--- src/rtl/bit_serializer.sv ---
// bit_serializer: LSB-first parallel-to-serial converter with a one-word hold buffer.
// Define SER_PARITY_EN to append one even-parity bit after every word.
module bit_serializer #(
  parameter int WIDTH = 16
) (
  input  logic             clk,
  input  logic             rst,
  input  logic [WIDTH-1:0] din,
  input  logic             din_valid,
  output logic             din_ready,
  output logic             ser_out,
  output logic             ser_valid,
  output logic             ser_last,
  output logic             busy
);
  localparam int CW = $clog2(WIDTH);
`ifdef SER_PARITY_EN
  typedef enum logic [1:0] {IDLE, SHIFT, PARITY} state_t;
`else
  typedef enum logic {IDLE, SHIFT} state_t;
`endif
  state_t           r_state;
  logic [CW-1:0]    r_cnt;
  logic [WIDTH-1:0] r_shift;
  logic [WIDTH-1:0] r_hold;
  logic             r_hold_full;
  logic             w_accept;
  logic             w_data_end;
  logic             w_last;
  logic [WIDTH-1:0] w_next;
  assign din_ready  = !r_hold_full && !rst;
  assign w_accept   = din_valid && din_ready;
  assign w_data_end = r_state == SHIFT && r_cnt == CW'(WIDTH-1);
  assign w_next     = r_hold_full ? r_hold : din;
  assign ser_valid  = r_state != IDLE;
  assign busy       = ser_valid || r_hold_full;
  assign ser_last   = w_last;
`ifdef SER_PARITY_EN
  logic r_par;
  assign w_last  = r_state == PARITY;
  assign ser_out = w_last ? r_par : (r_state == SHIFT) && r_shift[0];
`else
  assign w_last  = w_data_end;
  assign ser_out = ser_valid && r_shift[0];
`endif
  // Word boundaries (idle or terminal edge) pick the next word: held word first, else a bypassed offer.
  always_ff @(posedge clk) begin
    if (rst) begin
      r_state     <= IDLE;
      r_cnt       <= '0;
      r_shift     <= '0;
      r_hold      <= '0;
      r_hold_full <= 1'b0;
`ifdef SER_PARITY_EN
      r_par       <= 1'b0;
`endif
    end else if (r_state == IDLE || w_last) begin
      r_cnt       <= '0;
      r_hold_full <= 1'b0;
      if (r_hold_full || w_accept) begin
        r_state <= SHIFT;
        r_shift <= w_next;
`ifdef SER_PARITY_EN
        r_par   <= ^w_next;
`endif
      end else
        r_state <= IDLE;
    end else begin
      if (w_accept) begin
        r_hold      <= din;
        r_hold_full <= 1'b1;
      end
`ifdef SER_PARITY_EN
      if (w_data_end)
        r_state <= PARITY;
      else
`endif
      begin
        r_shift <= r_shift >> 1;
        r_cnt   <= r_cnt + 1'b1;
      end
    end
  end
endmodule

--- config.mk ---
export PLATFORM = asap7
export DESIGN_NAME = bit_serializer
export DESIGN_NICKNAME = d
export VERILOG_FILES = /design/src/rtl/bit_serializer.sv
export SDC_FILE = /design/constraint.sdc
export NUM_CORES = 1
export LEC_CHECK = 0
export ABC_AREA = 0
export ABC_CLOCK_PERIOD_IN_PS = 450
export BUFFER_PORTS_ARGS = -buffer_cell BUFx2_ASAP7_75t_R
export CORE_MARGIN = 1.2
export CORE_UTILIZATION = 60
export CORNER = TC
export DETAILED_ROUTE_END_ITERATION = 7
export HOLD_SLACK_MARGIN = 12.0
export PLACE_DENSITY_LB_ADDON = 0.3
export SLEW_MARGIN = 10
export SYNTH_ARGS = -nofsm -noshare
export SYNTH_HDL_FRONTEND = slang
export SYNTH_SLANG_ARGS = --single-unit
--- constraint.sdc ---
# times in ps, capacitances in fF
create_clock -name clk -period 450 [get_ports clk]
set_input_delay 45 -clock clk [delete_from_list [all_inputs] [get_ports clk]]
set_output_delay 45 -clock clk [all_outputs]
set_load 2 [all_outputs]
==> flow_summary.yaml, run 1 <==
floorplan:
  rows: 24
  dieHeight_um: 9.13
  io_pins: 24
  dieArea_um2: 83.4
  fp.coreArea_um2: 43.0
  start_util: 0.631
  fp.dieW_um: 9.13
sta:
  setup_ws_ps: 139
  fin_crit_ps: 311
  tns_ps: 0
  max_freq_mhz: 3210
  report.final.slew_viol_count: 0
  finalClockSkew_ps: 4.43
  rsz0062_at_grt: "no"
  fin_crit_sh: 0.692
  finalHoldViolations: 0
  worst_pin_slew_ps: 158
  relSlewSlack: 0.507
  setup_violations: 0
synthesis:
  ys_seq_elements: 38
  synth-simple-area-share: 0.180
  synth_comb_area_leader: "compound AO/OA/AOI/OAI gates"
  avgSynthCellArea_um2: 0.133
  syn_nets: 223
  synth_top_cell_by_area: "DFFHQNx1"
  synth_fa_ha_area_frac: 0
  synthXorXnorAreaFrac: 0.00590
  netlist-cell-type-count: 24
  ys_seq_area_frac: 0.408
  synth_top_cells_by_count: "DFFHQNx1, INVx1, OA21x2, OA211x2"
  syn-instance-count: 204
  synth_top_cell_area_share: 0.408
  synth_compound_area_frac: 0.314
  synth_area_um2: 27.2
  ys_async_sr_fraction: 0
  yosysMostFrequentCell: "DFFHQNx1"
  netlist_top_cells_area: "DFFHQNx1, OA21x2, OA211x2, AND4x1, AOI221x1"
  ys.flop_type: "DFFHQNx1"
  ys_warn_count: 1
setup_path:
  crit_type: "register to register"
  endpoint_kind: "register"
  cp.arrival_ps: 352
  start_kind: "register"
  required_ps: 490
  path_max_fanout: 18
grt:
  grt_overflow_total: 0
  grt_pass1_wl_um: 805
  grt_pass1_vias: 1774
  grt_usage: 0.0727
  grt_max_degree: 29
cts:
  cts_root_buffer: "BUFx2"
  cts_setup_buffers: 0
  numCtsBuffers: 5
  clock_latency_ps: 52
  cts.sinks: 38
  clk_pin_slew_worst_paths_ps: 32
  hold_buffers: 0
  cts_buffer_depth: 2
  post_cts_resized: 0
  cts_tree: "built"
  h-tree-depth: 2
placement:
  portBuffers: 23
  gp_congestion: 0.499
  placed_cell_area_um2: 29.1
  dp.cells: 261
  dp_hpwl_um: 337
  dp_slack_ps: 140
power_and_ir_drop:
  ir_drop_mv: 1.36
  power.leakage_nw: 25.1
  power_density_mw_per_mm2: 6500
  power_mw: 0.192
finish:
  layout.nets: 239
  fin_cells: 268
  diodes: 0
  multi_input_area_um2: 13.6
  stdcell_area_um2: 29.6
  fill_cells: 217
  drive_gt1_frac: 0.441
  syn_to_final_growth_pct: 8.91
  final-seq-area_um2: 11.1
detailed_routing:
  antenna_left: 0
  vias: 1851
  dr.pass1.iters: 3
  wl_um: 481
  drc: 0
  via_per_inst: 6.91
  wl_per_cell_um: 1.79
  drtIter0Drc: 61
outcome:
  status: "complete, no violations"
worst_hold_path:
  hold_path.class: "primary input to register"
flow_run:
  cap_violations: 0
## report_power, final
group | total [mW] | switching, mW | internal [mW]
logic | 0.0358 | 0.0174 | 0.0184
registers | 0.111 | 0.00330 | 0.107
clock network | 0.0458 | 0.0301 | 0.0157
## flip-flops by register name, summed over array words and instances, names as in the netlist
name / count
r_hold: 16
ser_valid: 1
r_hold_full: 1
r_cnt: 4
r_shift: 16
## cells by family after synthesis
kind of cell              Yosys count
buffers and inverters              42
AOI/OAI and AO/OA                  73
DFF                                38
and+or+nand+nor                    50
xor gates and xnor gates            1
## per-stage QoR
step                      utilization  hold WS [ps]
after floorplan                     -          55.9
after global placement          0.676          58.9
after detailed placement        0.676          60.2
after CTS                       0.688          19.9
after global routing            0.688          16.6
final                           0.688          21.7
## per-layer routing
metal	wire length, µm	track usage
M4	45	0.0314
M7	0	0
M3	241	0.147
M6	0	0
M2	179	0.150
M5	14	0.0232
## path summary, 6_finish.rpt
path | from | end | depth (start not counted) | slack (ps)
max reg2reg | r_cnt[0] | r_hold[0] | 4 | 139
max | r_cnt[0] | r_hold[0] | 4 | 139
min reg2reg | r_shift[14] | r_shift[13] | 1 | 60
min | din[3] | r_hold[3] | 2 | 22
## critical path: stages, from the launching register on
cell,delay [ps]
DFFHQNx1,71
OR4x2,60
NAND2x1,67
OR4x2,61
OA211x2,37
## cell usage in the layout, fill, tap and decap left out, types with 3 or more instances in the layout
master    synthesis  routed
INVx1            25      25
BUFx2            12      30
AO21x1           14      14
NAND2x1           4       4
OA21x2           23      23
AOI221x1          8       8
AND4x1           16      16
AOI21x1           8       8
NOR2x1            3       3
OR2x2            16      16
OA211x2          17      17
AND2x2            4       4
DFFHQNx1         38      38
## final cells by class
class | instances | share of cell area
inverter | 26 | 0.0399
sequential | 38 | 0.374
clock buffer | 7 | 0.0172
multi-input combinational | 124 | 0.459
tap | 48 | 0.0473
timing repair buffer | 25 | 0.0626
(Power assumes the default switching activity.)
==> run 2, diff against run 1 <==
ABC_CLOCK_PERIOD_IN_PS = 290   (was 450)
CORE_UTILIZATION = 58   (was 60)
clock period = 290 ps   (was 450 ps; I/O delays follow)
==> run 2 against run 1 <==
  * Register-to-register slack worse by 110 ps
  * Wire length is 5.6% higher
  * Core utilization is 3.7 points higher
  * Final cell count is 9.3% higher
  * Critical path type unchanged
  * Largest power group unchanged
  * Clock power is 100% higher
==> flow_summary.yaml, run 2 (same netlist as run 1, synthesis figures left out) <==
placement:
  gp_congestion: 0.493
  dp_slack_ps: 33.4
  portBuffers: 23
  placed_cell_area_um2: 29.7
  dp_hpwl_um: 353
power_and_ir_drop:
  power_density_mw_per_mm2: 10200
  power.leakage_nw: 27.6
  ir_drop_mv: 2.04
floorplan:
  fp.coreArea_um2: 43.7
  io_pins: 24
  dieHeight_um: 9.25
  start_util: 0.621
  dieArea_um2: 85.5
  rows: 24
  fp.dieW_um: 9.25
setup_path:
  start_kind: "register"
  path_max_fanout: 16
  endpoint_kind: "register"
  required_ps: 340
  crit_type: "register to register"
  cp.arrival_ps: 311
cts:
  numCtsBuffers: 5
  clock_latency_ps: 53
  cts_buffer_depth: 2
  cts.sinks: 38
  h-tree-depth: 2
  cts_setup_buffers: 0
  clk_pin_slew_worst_paths_ps: 36
  cts_tree: "built"
  cts_root_buffer: "BUFx2"
finish:
  layout_commonest_cell: "BUFx2"
  layout_common_cells: "BUFx2, DFFHQNx1, INVx1, OA21x2, OA211x2"
  stdcell_area_um2: 31.7
  layout.nets: 263
  drive_gt1_frac: 0.498
  syn_to_final_growth_pct: 16.6
  diodes: 0
  fill_cells: 218
  reg_top3: "r_hold x16, r_shift x16, r_cnt x4"
  utilization: 0.725
sta:
  finalClockSkew_ps: 4.59
  worst_pin_slew_ps: 84.7
  fin_crit_sh: 0.899
  setup_violations: 0
  finalHoldViolations: 0
  holdWs_ps: 19.4
  setup_ws_ps: 29.2
  report.final.slew_viol_count: 0
  tns_ps: 0
  max_freq_mhz: 3830
  rsz0062_at_grt: "no"
  relSlewSlack: 0.735
  fin_crit_ps: 261
grt:
  grt_pass1_vias: 1949
  grt_max_degree: 19
  grt_usage: 0.0767
  grt_pass1_wl_um: 861
  grt_overflow_total: 0
worst_hold_path:
  hold_path.class: "primary input to register"
detailed_routing:
  vias: 2029
  wl_um: 508
  antenna_left: 0
  drc: 0
  drtIter0Drc: 45
  dr.pass1.iters: 2
  via_per_inst: 6.92
  wl_per_cell_um: 1.73
outcome:
  status: "complete, no violations"
flow_run:
  cap_violations: 0
[run 2: cell types whose count changed in the layout (fill, tap and decap cells not counted)]
cell	previous run	this run
BUFx4f	0	1
BUFx10	0	1
BUFx3	2	9
BUFx2	30	46
[run 2: layer usage]
layer  global-route usage  vias up  routed length (µm)
M1                      -      800                   -
M2                  0.168     1074                 188
M3                  0.150      136                 251
M4                 0.0319       19                  52
M5                 0.0234        0                  16
M6                      0        0                   0
M7                      0        -                   0
[run 2: worst max-delay path: stages (launching register included)]
cell and delay (ps):
DFFHQNx1 73, OR4x2 59, AND5x2 52, OR2x2 33, OA211x2 34
[run 2: report_power, final]
group / internal, mW / leakage (nW) / switching (mW)
registers: 0.167 / 8.46 / 0.00516
logic: 0.0327 / 18.3 / 0.0284
clock network: 0.0415 / 0.853 / 0.0501
total: 0.241 / 27.6 / 0.0837
[run 2: area by class of cell]
class,instances,area (µm²),share of cell area
Multi-Input combinational cell,124,13.6,0.428
Sequential cell,38,11.1,0.350
Timing Repair Buffer,49,3.70,0.117
Tap cell,48,1.40,0.0442
Inverter,26,1.18,0.0373
Clock buffer,8,0.758,0.0239
[run 2: timing repair]
item | 4_1_cts | 5_1_grt
hold buffers | 16 | 1
setup endpoints to repair | 0 | 0
endpoints found under the hold margin | 17 | 1
resized for setup | 0 | 0
[run 2: worst paths after layout]
| check | endpoint | depth (start not counted) | startpoint | slack (ps) |
|---|---|---|---|---|
| setup / recovery | r_hold[3] | 4 | r_cnt[0] | 29 |
| hold / removal | r_hold[0] | 3 | din[0] | 19 |
| setup reg to reg | r_hold[3] | 4 | r_cnt[0] | 29 |
| hold reg to reg | r_shift[13] | 1 | r_shift[14] | 56 |
[run 2: through the flow]
step | instances | total power, mW
after floorplan | 204 | 0.225
after global placement | 268 | 0.234
after detailed placement | 268 | 0.235
after CTS | 292 | 0.324
after global routing | 293 | 0.333
final | 293 | 0.324
==> run 3, diff against run 2 <==
--- a/config.mk
+++ b/config.mk
@@ -6,11 +6,10 @@
 export NUM_CORES = 1
 export LEC_CHECK = 0
-export ABC_AREA = 0
 export ABC_CLOCK_PERIOD_IN_PS = 290
-export BUFFER_PORTS_ARGS = -buffer_cell BUFx2_ASAP7_75t_R
 export CORE_MARGIN = 1.2
-export CORE_UTILIZATION = 58
+export CORE_UTILIZATION = 60
 export CORNER = TC
 export DETAILED_ROUTE_END_ITERATION = 7
+export DONT_BUFFER_PORTS = 1
 export HOLD_SLACK_MARGIN = 12.0
 export PLACE_DENSITY_LB_ADDON = 0.3
==> constraint.sdc (replaced) <==
# times in ps, capacitances in fF
create_clock -name clk -period 290 [get_ports clk]
set_input_delay 29 -clock clk [delete_from_list [all_inputs] [get_ports clk]]
set_output_delay 29 -clock clk [all_outputs]
set_load 1 [all_outputs]
==> run 3 against run 2 <==
  * First-iteration DRC count decreased by 24%
  * Maximum frequency fell by 6.2%
  * Core utilization rose by 2.0 points
  * Register-to-register slack worse by 17 ps
  * Clock-buffer cell count down 1
  * Clock power fell by 22%
  * Sequential cell count is the same
  * Critical endpoint unchanged
==> flow_summary.yaml, run 3 (same netlist as run 1, synthesis figures left out) <==
outcome:
  status: "complete, no violations"
sta:
  max_freq_mhz: 3600
  report.final.slew_viol_count: 0
  setup_violations: 0
  relSlewSlack: 0.733
  holdWs_ps: 12.7
  fin_crit_ps: 278
  worst_pin_slew_ps: 85.3
  rsz0062_at_grt: "no"
  finalClockSkew_ps: 3.69
  fin_crit_sh: 0.959
  finalHoldViolations: 0
  tns_ps: 0
cts:
  numCtsBuffers: 5
  cts_setup_buffers: 0
  clk_pin_slew_worst_paths_ps: 32
  cts_tree: "built"
  cts_root_buffer: "BUFx2"
  cts.sinks: 38
  post_cts_resized: 0
  h-tree-depth: 2
  cts_buffer_depth: 2
  clock_latency_ps: 52
  hold_buffers: 51
floorplan:
  dieHeight_um: 9.13
  fp.dieW_um: 9.13
  start_util: 0.631
  io_pins: 24
  dieArea_um2: 83.4
  fp.coreArea_um2: 43.0
  rows: 24
setup_path:
  endpoint_kind: "register"
  crit_type: "register to register"
  cp-endpoint: "r_hold[3]"
  rrSetupSlack_ps: 12
  required_ps: 341
  path_cells: "OR4x2, AND5x2, OR2x2, OA211x2, BUFx2"
  cpPeakStageDelay_ps: 72
  worst_path_max_delay_cell: "DFFHQNx1"
  path_max_fanout: 16
  crit_family: "simple AND/OR/NAND/NOR gates"
  worst-path-buf-inv: 1
  r2r_cells: 5
  start_kind: "register"
  critical_path.startpoint: "r_cnt[0]"
  cp.arrival_ps: 329
  r2r_end: "r_hold[3]"
  r2r-start: "r_cnt[0]"
  cp_num_cells: 5
detailed_routing:
  dr.pass1.iters: 3
  vias: 2037
  wl_per_cell_um: 1.74
  antenna_left: 0
  wl_um: 523
  via_per_inst: 6.77
  drc: 0
  drtIter0Drc: 34
placement:
  portBuffers: 0
  gp_congestion: 0.513
  placed_cell_area_um2: 27.8
  dp_hpwl_um: 330
worst_hold_path:
  hold_path.class: "primary input to register"
  hold-path-cell-count: 3
power_and_ir_drop:
  ir_drop_mv: 1.88
  power.leakage_nw: 28.5
  power_mw: 0.305
  combPwrFrac: 0.201
  p_int_mw: 0.225
  switchingPower_mw: 0.0797
  clockPowerShare: 0.235
  swShare: 0.261
  seq_power_share: 0.564
  power_density_mw_per_mm2: 9510
finish:
  drive_gt1_frac: 0.514
  syn_to_final_growth_pct: 18.0
  layout.nets: 272
  stdcell_area_um2: 32.1
  reg_top3: "r_hold x16, r_shift x16, r_cnt x4"
  layout_commonest_cell: "BUFx2"
  diodes: 0
  layout_common_cells: "BUFx2, DFFHQNx1, INVx1, OA21x2, OA211x2"
grt:
  grt_overflow_total: 0
  grt_pass1_wl_um: 888
  grt_pass1_vias: 2057
  grt_usage: 0.0805
  grt_max_degree: 27
flow_run:
  cap_violations: 0
[run 3: power by group through the flow]
stage | clock, mW | sequential (mW) | combinational [mW]
finish | 0.0715 | 0.172 | 0.0614
global route | 0.0773 | 0.172 | 0.0645
CTS | 0.0714 | 0.172 | 0.0605
detailed placement | 0 | 0.179 | 0.0473
global placement | 0 | 0.178 | 0.0466
floorplan | 0 | 0.177 | 0.0478
[run 3: how the worst min path moves through the flow]
stage | from | endpoint | slack, ps
finish | din_valid | r_shift[1] | 13
global route | din_valid | r_shift[1] | 12
CTS | din_valid | r_shift[2] | 12
detailed placement | rst | r_cnt[3] | 27
global placement | rst | r_cnt[3] | 27
floorplan | din[0] | r_hold[0] | 48
[run 3: layout make-up]
cell class | instances | area, µm²
Clock buffer | 7 | 0.510
Fill cell | 208 | 11.0
Inverter | 26 | 1.18
Multi-Input combinational cell | 124 | 13.6
Sequential cell | 38 | 11.1
Tap cell | 48 | 1.40
Timing Repair Buffer | 58 | 4.32
[run 3: per-layer routing]
metal  part of all wire  vias to the layer above  wire [µm]  GRT usage
M7                    0                        -          0          0
M6                    0                        0          0          0
M5                0.040                        0         21     0.0336
M4                 0.11                       22         55     0.0257
M3                 0.50                      118        264      0.166
M2                 0.35                     1080        182      0.165
M1                    -                      817          -          -
[run 3: stage by stage]
stage	cells	utilization	setup slack, ps
4_1_cts	300	0.743	15.6
3_5_place_dp	242	0.645	38.5
3_3_place_gp	242	0.645	43.2
6_report	301	0.745	12.0
2_1_floorplan	204	-	34.8
5_1_grt	301	0.745	8.04
[run 3: tightest hold or removal path: stages]
cell and delay, ps:
AND4x1 15, AO21x1 17, OA21x2 22
